This run uses the ASAP7 PDK with modified .lib files. The gates' delay, capacitance and power values were changed, so the results differ from those of the original ASAP7. The other PDK files (.lef, .gds, wire RC) are unchanged.

## src/rtl/prog_tick_gen.sv

```systemverilog
// Programmable tick generator: divides clk by a run-time divisor, producing a
// one-cycle tick, a matching square wave and a wrapping tick counter.
module prog_tick_gen #(
  parameter int WIDTH       = 27,
  parameter int DEFAULT_DIV = 100000000,
  parameter int CNT_W       = 8
) (
  input  logic             clk,
  input  logic             reset,
  input  logic             en,
  input  logic             div_load,
  input  logic [WIDTH-1:0] div_in,
  output logic             tick,
  output logic             sq,
  output logic [CNT_W-1:0] tick_cnt,
  output logic             div_err,
  output logic [WIDTH-1:0] div_act
);

  localparam logic [WIDTH-1:0] ONE     = WIDTH'(1);
  localparam logic [WIDTH-1:0] MIN_DIV = WIDTH'(2);
  localparam logic [WIDTH-1:0] RST_DIV = WIDTH'(DEFAULT_DIV);

  logic [WIDTH-1:0] r_cnt;
  logic [WIDTH-1:0] r_div_act;
  logic [WIDTH-1:0] r_pend_val;
  logic             r_pend;
  logic             r_sq;
  logic [CNT_W-1:0] r_tick_cnt;
  logic             r_err;

  logic             w_term;
  logic             w_tc;
  logic             w_load_ok;
  logic             w_load_bad;
  logic [WIDTH-1:0] w_cnt_inc;
  logic [WIDTH-1:0] w_half;

  always_comb begin
    w_term     = (r_cnt == (r_div_act - ONE));
    // Reset masks the terminal count so no tick escapes during reset.
    w_tc       = w_term & en & ~reset;
    w_load_ok  = div_load & (div_in >= MIN_DIV);
    w_load_bad = div_load & (div_in <  MIN_DIV);
    w_cnt_inc  = r_cnt + ONE;
    w_half     = r_div_act >> 1;
  end

  always_ff @(posedge clk) begin
    if (reset) begin
      r_cnt      <= '0;
      r_sq       <= 1'b0;
      r_tick_cnt <= '0;
      r_div_act  <= RST_DIV;
      r_pend_val <= RST_DIV;
      r_pend     <= 1'b0;
      r_err      <= 1'b0;
    end else begin
      r_err <= w_load_bad;
      if (w_tc) begin
        // A load arriving on the wrap cycle takes effect at this same wrap.
        r_cnt      <= '0;
        r_sq       <= 1'b0;
        r_tick_cnt <= r_tick_cnt + CNT_W'(1);
        r_pend     <= 1'b0;
        if (w_load_ok) begin
          r_div_act <= div_in;
        end else if (r_pend) begin
          r_div_act <= r_pend_val;
        end
      end else if (en) begin
        r_cnt <= w_cnt_inc;
        r_sq  <= (w_cnt_inc >= w_half);
        if (w_load_ok) begin
          r_pend_val <= div_in;
          r_pend     <= 1'b1;
        end
      end else if (r_pend) begin
        // Paused with a divisor waiting: nothing to glitch, so apply now.
        r_cnt     <= '0;
        r_sq      <= 1'b0;
        r_pend    <= 1'b0;
        r_div_act <= w_load_ok ? div_in : r_pend_val;
      end else if (w_load_ok) begin
        r_pend_val <= div_in;
        r_pend     <= 1'b1;
      end
    end
  end

  assign tick     = w_tc;
  assign sq       = r_sq;
  assign tick_cnt = r_tick_cnt;
  assign div_err  = r_err;
  assign div_act  = r_div_act;

endmodule

```

## config.mk

```make
export PLATFORM = asap7
export DESIGN_NAME = prog_tick_gen
export DESIGN_NICKNAME = d
export VERILOG_FILES = /design/src/rtl/prog_tick_gen.sv
export SDC_FILE = /design/constraint.sdc
export NUM_CORES = 1
export LEC_CHECK = 0
export BUFFER_PORTS_ARGS = -buffer_cell BUFx2_ASAP7_75t_R
export CORE_MARGIN = 1
export CORE_UTILIZATION = 37
export CORNER = TC
export CTS_CLUSTER_DIAMETER = 5
export DETAILED_ROUTE_END_ITERATION = 12
export PLACE_DENSITY = 0.62
export SETUP_SLACK_MARGIN = 2.0
export SKIP_LAST_GASP = 1
export SLEW_MARGIN = 20
export SYNTH_ARGS = -nofsm -noshare
export SYNTH_HDL_FRONTEND = slang
export SYNTH_SLANG_ARGS = --single-unit
export TC_NLDM_LIB_FILES = /design/modified/asap7sc7p5t_AO_RVT_TT_nldm_211120.lib /design/modified/asap7sc7p5t_INVBUF_RVT_TT_nldm_220122.lib /design/modified/asap7sc7p5t_OA_RVT_TT_nldm_211120.lib /design/modified/asap7sc7p5t_SIMPLE_RVT_TT_nldm_211120.lib /design/modified/asap7sc7p5t_SEQ_RVT_TT_nldm_220123.lib
```

## constraint.sdc

```tcl
# times in ps, capacitances in fF
create_clock -name clk -period 900 [get_ports clk]
set_clock_uncertainty 5 [all_clocks]
set_input_delay 135 -clock clk [delete_from_list [all_inputs] [get_ports clk]]
set_output_delay 135 -clock clk [all_outputs]
set_load 2 [all_outputs]
```

## asap7_excerpts/config.mk

```make
# Some lines of asap7/config.mk
# The design's config.mk overrides what is set with ?=.
export DONT_USE_CELLS          = *x1p*_ASAP7* *xp*_ASAP7*
export DONT_USE_CELLS          += SDF* ICG*
export IO_PLACER_H             ?= M4
export IO_PLACER_V             ?= M5
export PLACE_DENSITY ?= 0.60
export MIN_ROUTING_LAYER       ?= M2
export MIN_CLK_ROUTING_LAYER   ?= M4
export MAX_ROUTING_LAYER       ?= M7
```

## asap7_excerpts/tech.lef

```lef
# Some lines of asap7/lef/asap7_tech_1x_201209.lef
LAYER M2
  TYPE ROUTING ;
  DIRECTION HORIZONTAL ;
  WIDTH 0.018 ;
  PITCH 0.045 0.036 ;
END M2
LAYER M3
  TYPE ROUTING ;
  DIRECTION VERTICAL ;
  PITCH 0.036 ;
  WIDTH 0.018 ;
END M3
LAYER M4
  TYPE ROUTING ;
  DIRECTION HORIZONTAL ;
  PITCH 0.048 ;
  WIDTH 0.024 ;
END M4
LAYER M5
  TYPE ROUTING ;
  DIRECTION VERTICAL ;
  PITCH 0.048 ;
  WIDTH 0.024 ;
END M5
LAYER M6
  TYPE ROUTING ;
  DIRECTION HORIZONTAL ;
  PITCH 0.064 ;
  WIDTH 0.032 ;
END M6
LAYER M7
  TYPE ROUTING ;
  DIRECTION VERTICAL ;
  PITCH 0.064 ;
  WIDTH 0.032 ;
  TYPE ROUTING ;
  DIRECTION VERTICAL ;
END M7
# Some lines of asap7/lef/asap7sc7p5t_28_R_1x_220121a.lef
SITE asap7sc7p5t
  CLASS CORE ;
  SIZE 0.054 BY 0.270 ;
END asap7sc7p5t
```

## asap7_excerpts/setRC.tcl

```tcl
# Some lines of asap7/setRC.tcl
# Resistance in kohm and capacitance in fF, per um of wire. Final timing uses extracted values instead.
set_layer_rc -layer M2 -resistance 4.62311E-02 -capacitance 1.84542E-01
set_layer_rc -layer M3 -resistance 3.63251E-02 -capacitance 1.53955E-01
set_layer_rc -layer M4 -resistance 2.03083E-02 -capacitance 1.89434E-01
set_layer_rc -layer M5 -resistance 1.93005E-02 -capacitance 1.71593E-01
set_layer_rc -layer M6 -resistance 1.18619E-02 -capacitance 1.76146E-01
set_layer_rc -layer M7 -resistance 1.25311E-02 -capacitance 1.47030E-01
set_wire_rc -signal -resistance 3.23151E-02 -capacitance 1.73323E-01
set_wire_rc -clock -resistance 5.13971E-02 -capacitance 1.44549E-01
```

## asap7_excerpts/modified/cells.lib

```liberty
/* Modified .lib (not the original ASAP7 values) */
/* Excerpt of the modified library that the flow read. It holds, for a selection of cell families,
   the type with the most total area after synthesis of the first run. It also covers part of the
   worst setup path after layout of the first run. Delay tables are given for some arcs of that
   path, cut to the rows and columns near its slews and loads. Of an arc's conditions, only those
   that set its delay on the path are kept. Further tables are examples, with their first few index
   points only. Units and nominal conditions, the same in each file, are given once. Everything else
   is left out. */
/* /design/modified/asap7sc7p5t_AO_RVT_TT_nldm_211120.lib (modified) */
library (asap7sc7p5t_AO_RVT_TT_nldm_211120) {
  delay_model : table_lookup;
  capacitive_load_unit (1,ff);
  leakage_power_unit : "1pW";
  time_unit : "1ps";
  voltage_unit : "1V";
  input_threshold_pct_fall : 50;
  input_threshold_pct_rise : 50;
  nom_voltage : 0.7;
  output_threshold_pct_fall : 50;
  output_threshold_pct_rise : 50;
  slew_lower_threshold_pct_fall : 10;
  slew_lower_threshold_pct_rise : 10;
  slew_upper_threshold_pct_fall : 90;
  slew_upper_threshold_pct_rise : 90;
  lu_table_template (delay_template_7x7_x1) {
    variable_1 : input_net_transition;
    variable_2 : total_output_net_capacitance;
  }
  power_lut_template (power_template_7x7_x1) {
    variable_1 : input_transition_time;
    variable_2 : total_output_net_capacitance;
  }
  cell (AO21x1_ASAP7_75t_R) {
    area : 0.08748;
    leakage_power () {
      value : 49.7465;
    }
    pin (Y) {
      direction : output;
      function : "(A1 * A2) + (B)";
      timing () {
        related_pin : "A1";
        timing_sense : positive_unate;
        timing_type : combinational;
        cell_rise (delay_template_7x7_x1) {
          index_1 ("5, 10");
          index_2 ("0.72, 1.44");
          values ( \
            "17.6699, 21.1381", \
            "18.844, 22.3105" \
          );
        }
      }
      internal_power () {
        related_pin : "B";
        when : "(!A1 * !A2)";
        rise_power (power_template_7x7_x1) {
          index_1 ("5, 10, 20");
          index_2 ("0.72, 1.44, 2.88");
          values ( \
            "0.104104, 0.10828, 0.111698", \
            "0.0998194, 0.103759, 0.107303", \
            "0.0956211, 0.0989415, 0.103414" \
          );
        }
      }
    }
    pin (A1) {
      direction : input;
      capacitance : 0.511543;
      rise_capacitance : 0.511543;
      fall_capacitance : 0.503681;
    }
    pin (A2) {
      direction : input;
      capacitance : 0.524418;
      rise_capacitance : 0.524418;
      fall_capacitance : 0.524041;
    }
    pin (B) {
      direction : input;
      capacitance : 0.525078;
      rise_capacitance : 0.519349;
      fall_capacitance : 0.525078;
    }
  }
}
/* /design/modified/asap7sc7p5t_INVBUF_RVT_TT_nldm_220122.lib (modified) */
library (asap7sc7p5t_INVBUF_RVT_TT_nldm_211120) {
  lu_table_template (delay_template_7x7_x1) {
    variable_1 : input_net_transition;
    variable_2 : total_output_net_capacitance;
  }
  cell (BUFx2_ASAP7_75t_R) {
    area : 0.0729;
    leakage_power () {
      value : 117.326;
    }
    pin (Y) {
      direction : output;
      function : "A";
      timing () {
        related_pin : "A";
        timing_sense : positive_unate;
        timing_type : combinational;
        cell_rise (delay_template_7x7_x1) {
          index_1 ("40, 80");
          index_2 ("1.44, 2.88");
          values ( \
            "36.7467, 41.2832", \
            "46.5174, 51.189" \
          );
        }
      }
    }
    pin (A) {
      direction : input;
      capacitance : 0.630449;
      rise_capacitance : 0.630449;
      fall_capacitance : 0.630391;
    }
  }
  cell (INVx1_ASAP7_75t_R) {
    area : 0.04374;
    leakage_power () {
      value : 28.6489;
    }
    pin (Y) {
      direction : output;
      function : "!A";
      timing () {
        related_pin : "A";
        timing_sense : negative_unate;
        timing_type : combinational;
        cell_rise (delay_template_7x7_x1) {
          index_1 ("5, 10");
          index_2 ("0.72, 1.44");
          values ( \
            "9.18651, 13.0889", \
            "11.5701, 15.4491" \
          );
        }
      }
    }
    pin (A) {
      direction : input;
      capacitance : 0.607529;
      rise_capacitance : 0.607529;
      fall_capacitance : 0.607254;
    }
  }
}
/* /design/modified/asap7sc7p5t_OA_RVT_TT_nldm_211120.lib (modified) */
library (asap7sc7p5t_OA_RVT_TT_nldm_211120) {
  lu_table_template (delay_template_7x7_x1) {
    variable_1 : input_net_transition;
    variable_2 : total_output_net_capacitance;
  }
  cell (OA21x2_ASAP7_75t_R) {
    area : 0.10206;
    leakage_power () {
      value : 103.137;
    }
    pin (Y) {
      direction : output;
      function : "(A1 * B) + (A2 * B)";
      timing () {
        related_pin : "A1";
        timing_sense : positive_unate;
        timing_type : combinational;
        cell_rise (delay_template_7x7_x1) {
          index_1 ("5, 10, 20");
          index_2 ("1.44, 2.88");
          values ( \
            "21.2452, 24.9598", \
            "22.7771, 26.4892", \
            "26.1113, 29.767" \
          );
        }
      }
    }
    pin (A1) {
      direction : input;
      capacitance : 0.443747;
      rise_capacitance : 0.437716;
      fall_capacitance : 0.443747;
    }
    pin (A2) {
      direction : input;
      capacitance : 0.467913;
      rise_capacitance : 0.467139;
      fall_capacitance : 0.467913;
    }
    pin (B) {
      direction : input;
      capacitance : 0.458123;
      rise_capacitance : 0.458123;
      fall_capacitance : 0.452089;
    }
  }
}
/* /design/modified/asap7sc7p5t_SIMPLE_RVT_TT_nldm_211120.lib (modified) */
library (asap7sc7p5t_SIMPLE_RVT_TT_nldm_211120) {
  lu_table_template (delay_template_7x7_x1) {
    variable_1 : input_net_transition;
    variable_2 : total_output_net_capacitance;
  }
  power_lut_template (power_template_7x7_x1) {
    variable_1 : input_transition_time;
    variable_2 : total_output_net_capacitance;
  }
  cell (AND2x2_ASAP7_75t_R) {
    area : 0.08748;
    pin (Y) {
      direction : output;
      function : "(A * B)";
      timing () {
        related_pin : "B";
        timing_sense : positive_unate;
        timing_type : combinational;
        cell_rise (delay_template_7x7_x1) {
          index_1 ("20, 40");
          index_2 ("1.44, 2.88, 5.76");
          values ( \
            "31.0762, 35.6929, 43.8058", \
            "37.6494, 42.379, 50.5853" \
          );
        }
      }
    }
    pin (A) {
      direction : input;
      capacitance : 0.405994;
      rise_capacitance : 0.405994;
      fall_capacitance : 0.394887;
    }
    pin (B) {
      direction : input;
      capacitance : 0.44211;
      rise_capacitance : 0.441861;
      fall_capacitance : 0.44211;
    }
  }
  cell (AND3x1_ASAP7_75t_R) {
    area : 0.08748;
    leakage_power () {
      value : 67.5092;
    }
    pin (Y) {
      direction : output;
      function : "(A * B * C)";
    }
    pin (A) {
      direction : input;
      capacitance : 0.495394;
      rise_capacitance : 0.494846;
      fall_capacitance : 0.495394;
    }
    pin (B) {
      direction : input;
      capacitance : 0.464533;
      rise_capacitance : 0.464533;
      fall_capacitance : 0.454525;
    }
    pin (C) {
      direction : input;
      capacitance : 0.463924;
      rise_capacitance : 0.463924;
      fall_capacitance : 0.452993;
    }
  }
  cell (MAJx2_ASAP7_75t_R) {
    area : 0.13122;
    leakage_power () {
      value : 137.649;
    }
    pin (Y) {
      direction : output;
      function : "(A * B) + (A * C) + (B * C)";
      timing () {
        related_pin : "A";
        timing_sense : positive_unate;
        timing_type : combinational;
        cell_rise (delay_template_7x7_x1) {
          index_1 ("5, 10");
          index_2 ("1.44, 2.88");
          values ( \
            "26.3859, 31.068", \
            "28.182, 32.8548" \
          );
        }
      }
    }
    pin (A) {
      direction : input;
      capacitance : 0.472118;
      rise_capacitance : 0.471831;
      fall_capacitance : 0.472118;
    }
    pin (B) {
      direction : input;
      capacitance : 0.890891;
      rise_capacitance : 0.883828;
      fall_capacitance : 0.890891;
    }
    pin (C) {
      direction : input;
      capacitance : 0.757618;
      rise_capacitance : 0.757618;
      fall_capacitance : 0.756961;
    }
  }
  cell (NAND2x1_ASAP7_75t_R) {
    area : 0.08748;
    leakage_power () {
      value : 49.2672;
    }
    pin (Y) {
      direction : output;
      function : "(!A) + (!B)";
      timing () {
        related_pin : "A";
        timing_sense : negative_unate;
        timing_type : combinational;
        cell_rise (delay_template_7x7_x1) {
          index_1 ("5, 10");
          index_2 ("0.72, 1.44, 2.88");
          values ( \
            "12.245, 15.7427, 22.5649", \
            "14.2691, 17.8817, 24.6811" \
          );
        }
      }
    }
    pin (A) {
      direction : input;
      capacitance : 1.0793;
      rise_capacitance : 1.0793;
      fall_capacitance : 1.03983;
    }
    pin (B) {
      direction : input;
      capacitance : 1.07946;
      rise_capacitance : 1.07784;
      fall_capacitance : 1.07946;
    }
  }
  cell (NOR2x1_ASAP7_75t_R) {
    area : 0.08748;
    leakage_power () {
      value : 57.444;
    }
    pin (Y) {
      direction : output;
      function : "(!A * !B)";
    }
    pin (A) {
      direction : input;
      capacitance : 0.801088;
      rise_capacitance : 0.770994;
      fall_capacitance : 0.801088;
    }
    pin (B) {
      direction : input;
      capacitance : 0.813744;
      rise_capacitance : 0.813744;
      fall_capacitance : 0.811768;
    }
  }
  cell (NOR3x1_ASAP7_75t_R) {
    area : 0.16038;
    pin (Y) {
      direction : output;
      function : "(!A * !B * !C)";
      timing () {
        related_pin : "A";
        timing_sense : negative_unate;
        timing_type : combinational;
        cell_rise (delay_template_7x7_x1) {
          index_1 ("10, 20");
          index_2 ("0.72, 1.44, 2.88");
          values ( \
            "20.7049, 26.754, 38.1022", \
            "25.4266, 32.3831, 43.7797" \
          );
        }
      }
    }
    pin (A) {
      direction : input;
      capacitance : 1.05267;
      rise_capacitance : 1.05267;
      fall_capacitance : 1.05021;
    }
    pin (B) {
      direction : input;
      capacitance : 1.02257;
      rise_capacitance : 0.981576;
      fall_capacitance : 1.02257;
    }
    pin (C) {
      direction : input;
      capacitance : 0.98816;
      rise_capacitance : 0.94284;
      fall_capacitance : 0.98816;
    }
  }
  cell (OR3x1_ASAP7_75t_R) {
    area : 0.08748;
    leakage_power () {
      value : 69.1505;
    }
    pin (Y) {
      direction : output;
      function : "(A) + (B) + (C)";
    }
    pin (A) {
      direction : input;
      capacitance : 0.567849;
      rise_capacitance : 0.567849;
      fall_capacitance : 0.565836;
    }
    pin (B) {
      direction : input;
      capacitance : 0.53094;
      rise_capacitance : 0.520073;
      fall_capacitance : 0.53094;
    }
    pin (C) {
      direction : input;
      capacitance : 0.531214;
      rise_capacitance : 0.519334;
      fall_capacitance : 0.531214;
    }
  }
  cell (OR5x1_ASAP7_75t_R) {
    area : 0.11664;
    pin (Y) {
      direction : output;
      function : "(A) + (B) + (C) + (D) + (E)";
      timing () {
        related_pin : "E";
        timing_sense : positive_unate;
        timing_type : combinational;
        cell_fall (delay_template_7x7_x1) {
          index_1 ("10, 20");
          index_2 ("1.44, 2.88, 5.76");
          values ( \
            "56.1561, 64.1706, 77.2179", \
            "58.235, 66.2429, 79.2881" \
          );
        }
      }
    }
    pin (A) {
      direction : input;
      capacitance : 0.495995;
      rise_capacitance : 0.495995;
      fall_capacitance : 0.494685;
    }
    pin (B) {
      direction : input;
      capacitance : 0.45088;
      rise_capacitance : 0.43983;
      fall_capacitance : 0.45088;
    }
    pin (C) {
      direction : input;
      capacitance : 0.449286;
      rise_capacitance : 0.437918;
      fall_capacitance : 0.449286;
    }
    pin (D) {
      direction : input;
      capacitance : 0.449891;
      rise_capacitance : 0.438759;
      fall_capacitance : 0.449891;
    }
    pin (E) {
      direction : input;
      capacitance : 0.485706;
      rise_capacitance : 0.473769;
      fall_capacitance : 0.485706;
    }
  }
  cell (XNOR2x2_ASAP7_75t_R) {
    area : 0.16038;
    leakage_power () {
      value : 182.133;
    }
    pin (Y) {
      direction : output;
      function : "(A * B) + (!A * !B)";
      timing () {
        related_pin : "B";
        timing_sense : negative_unate;
        timing_type : combinational;
        when : "!A";
        cell_fall (delay_template_7x7_x1) {
          index_1 ("10, 20");
          index_2 ("1.44, 2.88, 5.76");
          values ( \
            "40.5989, 44.7263, 51.5054", \
            "43.5915, 47.7466, 54.5167" \
          );
        }
      }
      internal_power () {
        related_pin : "B";
        when : "!A";
        rise_power (power_template_7x7_x1) {
          index_1 ("5, 10");
          index_2 ("1.44, 2.88, 5.76");
          values ( \
            "0.308505, 0.313443, 0.318296", \
            "0.306011, 0.310744, 0.315419" \
          );
        }
      }
    }
    pin (A) {
      direction : input;
      capacitance : 0.87539;
      rise_capacitance : 0.871554;
      fall_capacitance : 0.87539;
    }
    pin (B) {
      direction : input;
      capacitance : 0.846313;
      rise_capacitance : 0.846313;
      fall_capacitance : 0.752193;
    }
  }
}
/* /design/modified/asap7sc7p5t_SEQ_RVT_TT_nldm_220123.lib (modified) */
library (asap7sc7p5t_SEQ_RVT_TT_nldm_220123) {
  lu_table_template (delay_template_7x7) {
    variable_1 : input_net_transition;
    variable_2 : total_output_net_capacitance;
  }
  power_lut_template (passive_power_template_7x1) {
    variable_1 : input_transition_time;
  }
  cell (DFFHQNx1_ASAP7_75t_R) {
    area : 0.2916;
    leakage_power () {
      value : 110.274;
    }
    pin (QN) {
      direction : output;
      function : "IQN";
      timing () {
        related_pin : "CLK";
        timing_sense : non_unate;
        timing_type : rising_edge;
        cell_rise (delay_template_7x7) {
          index_1 ("40, 80, 160");
          index_2 ("5.76, 11.52");
          values ( \
            "152.618, 195.894", \
            "166.228, 209.495", \
            "184.764, 228.018" \
          );
        }
      }
    }
    pin (CLK) {
      direction : input;
      capacitance : 0.574431;
      rise_capacitance : 0.574105;
      fall_capacitance : 0.574431;
      internal_power () {
        when : "(!D * !QN)";
        fall_power (passive_power_template_7x1) {
          index_1 ("5, 10, 20");
          values ( \
            "0.545145, 0.541885, 0.536281" \
          );
        }
      }
    }
    pin (D) {
      direction : input;
      capacitance : 0.676175;
      rise_capacitance : 0.676175;
      fall_capacitance : 0.672404;
    }
    ff (IQN,IQNN) {
      clocked_on : "CLK";
      next_state : "!D";
    }
  }
}
```

(results with the modified .lib)
# After elaboration in Yosys (flattened, before gate mapping)
# Index checks and enable logic that the tools add are counted.
# totals
reg_bits	92
elab_cells	45
out_inout_bits	38
inputBits	31
# classes
n_eq_ne	4
magnitude_cmp	3
n_bitwise	6
n_mux	16
addsub	3
n_reduce_logical	6
# ops
operator	count
2-to-1 mux 27 bit	10
adder 27 x 1 -> 27 bit (second input constant)	1
equality test 27 bit	1
greater-or-equal comparator 27 x 2 -> 1 bit (second input constant)	1
greater-or-equal comparator 27 x 26 -> 1 bit	1
< comparator 27 x 2 -> 1 bit (second input constant)	1
subtractor 27 x 1 -> 27 bit (second input constant)	1
adder 8 x 1 -> 8 bit (second input constant)	1
2-to-1 mux 1 bit	6
nonzero test 2 bit	3
AND 1 bit	4
!= test 2 x 1 -> 1 bit (second input constant)	2
AND reduction 3 bit	1
!= test 2 bit (second input constant)	1
NOT 1 bit	2
AND reduction 2 bit	1
OR reduction 2 bit	1

# Longest topological paths before layout
# Gate-level depths: netlist of the first run.
# depth
word_depth	6
depth_mapped	13
mapped_depth_nobuf	9

# Worst setup path before layout of the first run
# Ideal clock, no wire load.
# synth_timing
path_type	reg2reg
from	register r_div_act[9], in the netlist div_act[9]
to	register r_pend_val[10]
period_less_slack_ps	680.0
arrival_ps	640.0
path_stages_with_launch	14
required_ps	860.0
slack_ps	220.0
cell_sequence	DFFHQNx1 -> AND2x2 -> BUFx2 -> AND3x1 -> BUFx2 -> AND2x2 -> XNOR2x2 -> OR5x1 -> OR5x1 -> OA211x2 -> BUFx6f -> BUFx3 -> NOR2x1 -> OA21x2
# synth_via
elab_chain_cells	6
# synth_lines
element	line	rtl
start, declared	25	logic [WIDTH-1:0] r_div_act;
start signal, assigned	67	r_div_act <= div_in;
start signal, assigned	69	r_div_act <= r_pend_val;
start signal, assigned	83	r_div_act <= w_load_ok ? div_in : r_pend_val;
subtractor 27 x 1 -> 27 bit	40	w_term = (r_cnt == (r_div_act - ONE));
equality test 27 bit	40	
AND 1 bit (2 in series)	42	w_tc = w_term & en & ~reset;
NOT 1 bit (no source line)	n/a	
AND reduction 2 bit (no source line)	n/a	
end signal, assigned	75	r_pend_val <= div_in;
end signal, assigned	85	r_pend_val <= div_in;
end, declared	26	logic [WIDTH-1:0] r_pend_val;
# No other way between the ends.
# A chain may end at the register's enable or synchronous reset.

# Final worst setup path of the first run
# layout_timing
from	register r_div_act[5], in the netlist div_act[5]
to	output tick
# layout_via
elab_chain_cells	4
# layout_lines
element	line	rtl
subtractor 27 x 1 -> 27 bit	40	
equality test 27 bit	40	
AND 1 bit (2 in series)	42	
end, declared	13	output logic tick,
# No other way between the ends.

# Cells and area after synthesis of the first run, for the excerpt's cell types
# synth_cell_usage
cell	count	area_um2
DFFHQNx1	92	26.827
XNOR2x2	47	7.538
AO21x1	80	6.998
NOR2x1	71	6.211
AND3x1	68	5.949
AND2x2	50	4.374
OA21x2	42	4.287
BUFx2	56	4.082
OR3x1	37	3.237
INVx1	72	3.149
NAND2x1	35	3.062
OR5x1	22	2.566
MAJx2	4	0.525
NOR3x1	3	0.481
types not in the excerpt (23)	189	23.780
all cells	868	103.066

# Slew, load and delay along the final worst setup path of the first run
# Loads are pin plus wire capacitance. Wire resistance can move a delay away from a plain table lookup.
# layout_path_start
path_type	reg2out
launch_clock_arrival_ps	99.8
# layout_arcs
cell	arc	edges	input_wire_delay_ps	input_slew_ps	fanout	load_cap_fF	cell_delay_ps	out_arrival_ps
DFFHQNx1	CLK->QN	rise->rise	0.0	49.1	11	8.71	177.3	277.2
AND3x1	A->Y	rise->rise	1.0	162.5	9	8.20	102.0	380.1
AND4x1	C->Y	rise->rise	1.3	105.0	2	1.44	60.9	442.3
AND2x2	B->Y	rise->rise	0.1	29.0	1	0.90	32.3	474.7
XNOR2x2	B->Y	rise->fall	0.1	12.8	1	0.91	39.9	514.6
OR5x1	E->Y	fall->fall	0.1	11.4	4	2.38	61.6	576.3
OR2x2	A->Y	fall->fall	0.2	31.7	2	1.78	33.9	610.4
NOR3x1	A->Y	fall->rise	0.1	14.0	1	1.32	27.8	638.3
BUFx2	A->Y	rise->rise	0.3	46.1	1	2.10	40.3	678.8
# layout_path_end
arrival_ps	679.0
required_ps	760.0
slack_ps	81.0

(results with the modified .lib)
==> results of run 1 <==
==> cells by family (layout without fill, tap and decap cells) <==
kind of cell / Yosys count / in the layout / share of synthesized area
and+or+nand+nor: 366 / 366 / 0.333
AOI/OAI and AO/OA: 210 / 210 / 0.230
buffers and inverters: 136 / 174 / 0.0787
DFF: 92 / 92 / 0.260
xor gates and xnor gates: 60 / 60 / 0.0934
adders and majority gates: 4 / 4 / 0.00509
==> worst min-delay path by stage <==
stage / start / to / slack [ps]
after global routing: div_in[4] / div_act[4] / 39
after detailed placement: div_act[10] / div_act[10] / 97
after CTS: div_in[10] / div_act[10] / 42
after floorplan: tick_cnt[5] / tick_cnt[5] / 102
final: div_in[9] / div_act[9] / 44
after global placement: div_act[10] / div_act[10] / 96
==> power by group through the flow <==
stage / clock, W / sequential (W) / combinational [W]
6_report: 0.0000833 / 0.000124 / 0.0000550
5_1_grt: 0.0000883 / 0.000125 / 0.0000581
4_1_cts: 0.0000843 / 0.000124 / 0.0000547
3_5_place_dp: 0 / 0.000130 / 0.0000546
3_3_place_gp: 0 / 0.000130 / 0.0000543
2_1_floorplan: 0 / 0.000129 / 0.0000454
==> layout make-up <==
type                       count  area (sq um)  share of cell area
clock buffer                   9         0.919             0.00829
clock inverter                 7          1.31              0.0118
inverter                      72          3.16              0.0286
multi-input combinational    640          68.1               0.615
sequential                    92          26.8               0.242
tap                          122          3.56              0.0321
timing repair buffer          86          6.88              0.0621
==> registers in the layout, summed over array words and instances, names as in the netlist <==
register and count:
div_err 1, sq 1, r_cnt 27, tick_cnt 8, r_pend_val 27, div_act 27, r_pend 1
==> stage by stage <==
| step | cells | utilization | hold WS (ps) |
|---|---|---|---|
| after floorplan | 868 | - | 102 |
| after global placement | 1010 | 0.394 | 95.9 |
| after detailed placement | 1010 | 0.394 | 97.0 |
| after CTS | 1026 | 0.403 | 42.1 |
| after global routing | 1028 | 0.404 | 38.7 |
| final | 1028 | 0.404 | 43.8 |
==> worst register-to-register path, delay by kind of cell, from the launching register on <==
| family | cells | stage delay [ps] |
|---|---|---|
| and+or+nand+nor | 6 | 409 |
| xor gates and xnor gates | 1 | 40 |
| AOI/OAI and AO/OA | 2 | 140 |
| DFF | 1 | 177 |
==> layout by cell type, fill, tap and decap left out, drive strengths merged, types with 23 or more instances in the layout <==
cell type	n
AND3	68
AO21	80
INV	77
OR4	23
OR2	24
AOI211	24
AND2	50
XNOR2	47
DFFHQN	92
OA21	42
NAND2	35
BUF	95
OR3	37
NOR2	71
==> metal layers <==
| metal | vias to the layer above | wire [microns] |
|---|---|---|
| M1 | 3116 | - |
| M2 | 4318 | 1020 |
| M3 | 457 | 1100 |
| M4 | 60 | 177 |
| M5 | 0 | 51 |
| M6 | 0 | 0 |
| M7 | - | 0 |
==> out/summary.md, run 1 <==
The fraction of registers with async set or reset after synthesis is 0. M2 is the most crowded layer. The initialized floorplan defines 61 standard-cell rows. The logs give 349 sq um for the floorplan die area and 0 for the number of hold-slack violations in the final timing report.

Count of endpoints failing setup in the final report: 0. The analysis attributes to cell leakage a power of 63.8 nW. The run gives 1389 as the number of filler instances in the final layout. For this run, the leading register cell type out of synthesis is DFFHQNx1. The share of the synthesized area in the top cell type is 0.260. The starting density of the core was 0.376; the number of DRC markers in iteration 0 was 175. The design draws 0.000263 W. The logs give 997 uV for the worst IR drop on VDD and 69 for the top-level I/O count. In this run the cell area measured after placement is 108 sq um.

M2 track demand over resource: 0.209. The maximum frequency from static timing analysis came out at 1.22 GHz. Type of origin of the critical path: a flop.

Ranked by total cell area, the synthesized netlist is headed by DFFHQNx1, XNOR2x2, AO21x1. The overall track demand over capacity in global routing is 0.0819. The vertical die dimension is 18.7 microns. For the headroom to the max-slew limit, the log shows 0.286.

Fraction of M3 tracks used by global routing: 0.157. In this run the horizontal extent of the chip is 18.7 microns. The endpoint identified for the worst register-to-register timing path is r_pend_val[4].

The tree is rooted in a BUFx4. The run finished with clean final reports. The run gives 103 sq um as the synthesized area.

Summing over every cut layer, the via total after detailed routing is 7951. The yosys synthesis warning count was 1; the final setup slack of the worst path was 81.0 ps. M4 usage: 0.0157. The measured slew at the worst slew-check pin is 228 ps. The total internal power is 0.000170 W. The cell with the largest stage delay on the worst path is DFFHQNx1. In this run the worst path has a maximum fanout of 11. The reg-to-reg setup timing slack is 112 ps. The hold buffer count at cts was 0. The critical path crosses 8 cells after its start point. The clock tree buffer depth was 2; the post-DP HPWL was 1.73 mm.

The finished cells cover 111 sq um. 0 antenna diodes ended up in the layout. The run gives 0.474 as the part of the total power dissipated in sequential elements. For the worst-skew pair, the clock arrives at the later sink with an insertion delay of 101 ps.

The critical path is of the flop to primary output type. At the end of the flow, the number of nets in the layout was 932. On the worst path, the slowest cell contributes a delay of 177 ps. In the routed layout, each cell is associated on average with a via count of 7.73.

The largest area contributor in the netlist was DFFHQNx1. The count of buffering cells on the critical path with inverters included is 1, and the H-tree depth is 3. The leftover overflow at the end of global routing is 0.

The run gives 0 as the number of gates given a new drive strength after cts. In the post-synthesis netlist, the cell with the most instances is DFFHQNx1. The wire length of the first global-routing pass was 3.68 mm; the clock slew at the register clock pins of the worst setup and hold paths was 50 ps. The total power per unit cell area came out at 2370 nW/um^2. The run gives 7054 as the number of global-route vias before repair. Net switching fraction of the power: 0.354. Synthesis inferred 92 register bits. STA classifies the critical path endpoint as a primary output.

The critical path starts at div_act[5]. Walking the worst path, the cells encountered are AND3x1 -> AND4x1 -> AND2x2 -> XNOR2x2 -> OR5x1 -> OR2x2 -> NOR3x1 -> BUFx2. The tools report the worst reg2reg path startpoint as div_act[5].

Data on the critical path arrives at its endpoint at 679 ps. Counting every net in the synthesized netlist gives 899. The share of power burned in the clock network was 0.317.

TritonCTS built the clock tree. The tightest min-delay check is of the input pin to flop type. Across the run, the number of max-cap violations was 0.

After detailed routing, the average wire length per cell comes to 2.29 microns. Relative to the synthesized area, the layout overhead comes to 7.50%. For the combinational share of power, the log shows 0.209. Setup repair after global routing left no endpoint under its margin. The post-CTS setup buffer count was 0. Power spent charging and discharging nets: 0.0000930 W. After layout, the minimum clock period comes to 819 ps.

The setup TNS was 0 ps; the share of post-route cells with drive strength above 1 was 0.342. Routability-driven placement finished with a final weighted congestion of 0.575. The sequential-to-total area share from yosys stat was 0.260; the instance count along the most critical hold path was 3. In the synthesized netlist, the number of instances is 868. After detailed routing, the number of remaining DRC violations is 0. The iteration count of the initial detailed-routing pass is 4, and the number of sinks handled by clock tree synthesis is 92. Data on the critical path is required at its endpoint by 760 ps.

Entering global routing, the biggest net connects 55 pins. The commonest cells after synthesis are DFFHQNx1, AO21x1, INVx1. For the number of slew-limit violations in the final report, the log shows 0. For the post-route antenna net violation count, the log shows 0. The worst register-to-register path has a depth of 9. The worst setup slack before clock tree synthesis came out at 129 ps.

The kind of cell with the highest combined delay along the critical path is simple AND/OR/NAND/NOR gates. The share of the clock period used by the worst path came out at 0.910. The tools report the core area as 274 sq um. During placement, the flow inserted port buffers numbering 68. In this run the worst setup path terminates at tick.

In this run the mean area of a mapped cell was 0.119 sq um. The number of clock buffers added by TritonCTS is 9. The routed design has 2.35 mm of wire. The unique cell type count in the Yosys netlist is 37.
Note: power is estimated with default switching activity, not from simulation.
==> run 2, diff against run 1 <==
- clock period: 900 -> 840 ps (I/O delays scaled with it)
(results with the modified .lib)
==> run 2 against run 1 <==
  * Via count decreased by 0.31%
  * Non-clock buffer count is 8 higher
  * Power is 5.9% higher
  * Sequential share of layout area about the same
  * Combinational power up 9.5%
  * Register-to-register slack got worse by 44 ps
  * Highest routed layer unchanged
==> out/summary.md, run 2 (synthesis gave the netlist of run 1 again) <==
The flow ran to the end, and the final reports show no timing, DRC or antenna violations. Setup repair after global routing left no endpoint under its margin. The logs give 0.405 for the core utilization of the finished layout and 109 sq um for the placed instance area. After clock tree synthesis, the clock-pin slew on the worst setup and hold paths is 47 ps. The total power was 0.000278 W; the mean number of vias per cell was 7.65.

The run gives 659 ps as the worst endpoint data arrival time. Leaving out fill and tap cells, the most frequent cells in the layout are DFFHQNx1, AO21x1, INVx1, NOR2x1. The tools report the number of slew-limit violations in the final report as 0. From bottom edge to top edge, the die measures 18.7 microns. For this run the aggregate overflow at the end of global routing stands at 0. Starting density of the core: 0.376. Power spread over the standard cell area amounts to 2510 nW/um^2.

The tools report the top-level I/O count as 69. The detail route stage leaves a number of antenna-violating nets equal to 0. TritonCTS built the clock tree. For this run, the top clock speed supported by timing is 1.27 GHz.

The headroom to the max-slew limit came out at 0.229. At the worst endpoint, the required time is 709 ps. The library cell used most frequently in the layout, excluding fill and tap cells, is DFFHQNx1.

The worst hold path belongs to the class input pin to flop. The setup TNS was 0 ps; the count of endpoints failing setup in the final report was 0. The share of the clock period used by the worst path came out at 0.941. Worst reg2reg path startpoint: div_act[4]. After clock tree synthesis, the setup repair step added 0 buffers.

The layout-stage area growth over the synthesis result works out to 7.61%. The run gives 163 as the number of DRC markers in iteration 0. The die width is 18.7 microns, and the count of buffering cells on the critical path with inverters included is 1.

The largest fanout on the critical path is 17. The signal on the critical path passes through AND5x2 -> AND3x1 -> AND2x2 -> XNOR2x2 -> OR5x1 -> OR2x2 -> NOR3x1 -> BUFx2. The worst setup path startpoint was div_act[4]. On the critical path the largest part of the delay comes from simple AND/OR/NAND/NOR gates.

STA classifies the critical path startpoint as a flop. Clock tree synthesis selected as its root buffer the cell BUFx4. The worst-case IR drop observed on VDD is 877 uV.

The die covers 349 sq um. The H-tree depth is 3. The detail-routed net length per standard cell is 2.25 microns. The tool flagged a number of max-cap violations equal to 0.

The slowest stage of the critical path is the DFFHQNx1 cell. The final weighted congestion in routability-driven placement was 0.583. The logs give 940 for the final net count and 0 for the number of remaining DRC errors. The largest stage delay on the critical path came out at 146 ps. For the pin with the worst max-slew slack, the measured transition is 247 ps.

The run gives 67 ps as the reg-to-reg setup timing slack. Buffers inserted during clock tree synthesis total 9. The first TritonRoute pass finished after 4 iterations. The total stage count of the critical path is 8.

Critical register-to-register path endpoint: r_pend_val[3]. The total of buffers placed on input and output ports came out at 68. Post-CTS repair changed the size of 0 cells. The cell row count is 61.

Across all layers, the routed design uses 7926 vias. The run gives 2.34 mm as the overall routed net length. Hold buffer count at cts: 0. The number of global-route vias before repair is 7012, and the cell area after layout is 111 sq um. The number of cells on the worst reg-to-reg path is 9. The HPWL after detailed placement is 1.74 mm.

Latest clock arrival within the worst-skew pair: 98 ps. The run gives 2 as the clock tree buffer depth. The final critical delay including setup and external delays is 790 ps. In this run the worst setup path terminates at tick. The number of hold-slack violations in the final timing report was 0. The share of post-route cells with drive strength above 1 works out to 0.348. The critical path is of the flop to primary output type. The first global-routing pass estimated 3.63 mm of wire. The core region is 274 sq um. Across all hold checks on the routed design, the worst slack comes to 39.6 ps. Entering global routing, the biggest net connects 55 pins. The number of antenna diodes in the final layout is 0.

STA classifies the critical path endpoint as a primary output. Number of sinks handled by clock tree synthesis: 92. The overall track demand over capacity in global routing is 0.0809, and the leakage power is 64.3 nW.
-- run 2: cell types whose count changed in the layout (fill, tap and decap cells not counted) --
cell | previous run | this run
INVx5 | 1 | 0
INVx4 | 1 | 0
INVx11 | 1 | 0
BUFx12f | 2 | 0
INVx3 | 0 | 2
CKINVDCx8 | 1 | 0
CKINVDCx10 | 0 | 1
BUFx3 | 16 | 25
BUFx6f | 0 | 1
INVx6 | 0 | 2
CKINVDCx5p33 | 1 | 0
-- run 2: final cells by class --
cell class | count | area [sq um]
clock inverter | 7 | 1.02
inverter | 72 | 3.16
clock buffer | 9 | 0.919
sequential | 92 | 26.8
timing repair buffer | 94 | 7.29
multi-input combinational | 640 | 68.1
tap | 122 | 3.56
fill | 1399 | 163
-- run 2: worst min-delay path by stage --
stage	startpoint	to	slack (ps)	depth (start not counted)
global placement	div_act[5]	div_act[5]	101	1
detailed placement	div_act[5]	div_act[5]	102	1
floorplan	tick_cnt[5]	tick_cnt[5]	102	2
finish	div_in[19]	div_act[19]	40	3
global route	div_in[19]	div_act[19]	34	3
CTS	div_in[7]	div_act[7]	36	3
-- run 2: stage by stage --
| step | setup slack, ps | cells |
|---|---|---|
| after global placement | 98.7 | 1020 |
| after CTS | 46.3 | 1036 |
| after detailed placement | 87.1 | 1020 |
| final | 49.7 | 1036 |
| after global routing | 24.4 | 1036 |
| after floorplan | 160 | 868 |
-- run 2: worst reg2reg max path, stage delays in order, from the launching register on --
cell and delay (ps):
DFFHQNx1 146, AND5x2 104, AND3x1 82, AND2x2 39
XNOR2x2 39, OR5x1 51, OR5x1 70, OA211x2 111
NOR2x1 74, OA21x2 34
-- run 2: layer usage --
layer / wire (microns) / vias to the layer above / track usage
M7: 0 / - / 0
M6: 0 / 0 / 0
M5: 45 / 0 / 0.0173
M4: 164 / 48 / 0.0134
M3: 1090 / 412 / 0.155
M2: 1040 / 4334 / 0.208
M1: - / 3132 / -
-- run 2: where the power goes --
| group | internal (W) | switching (W) | leakage [nW] |
|---|---|---|---|
| combinational | 0.0000283 | 0.0000319 | 53.0 |
| clock | 0.0000254 | 0.0000605 | 1.56 |
| sequential | 0.000128 | 0.00000476 | 9.74 |
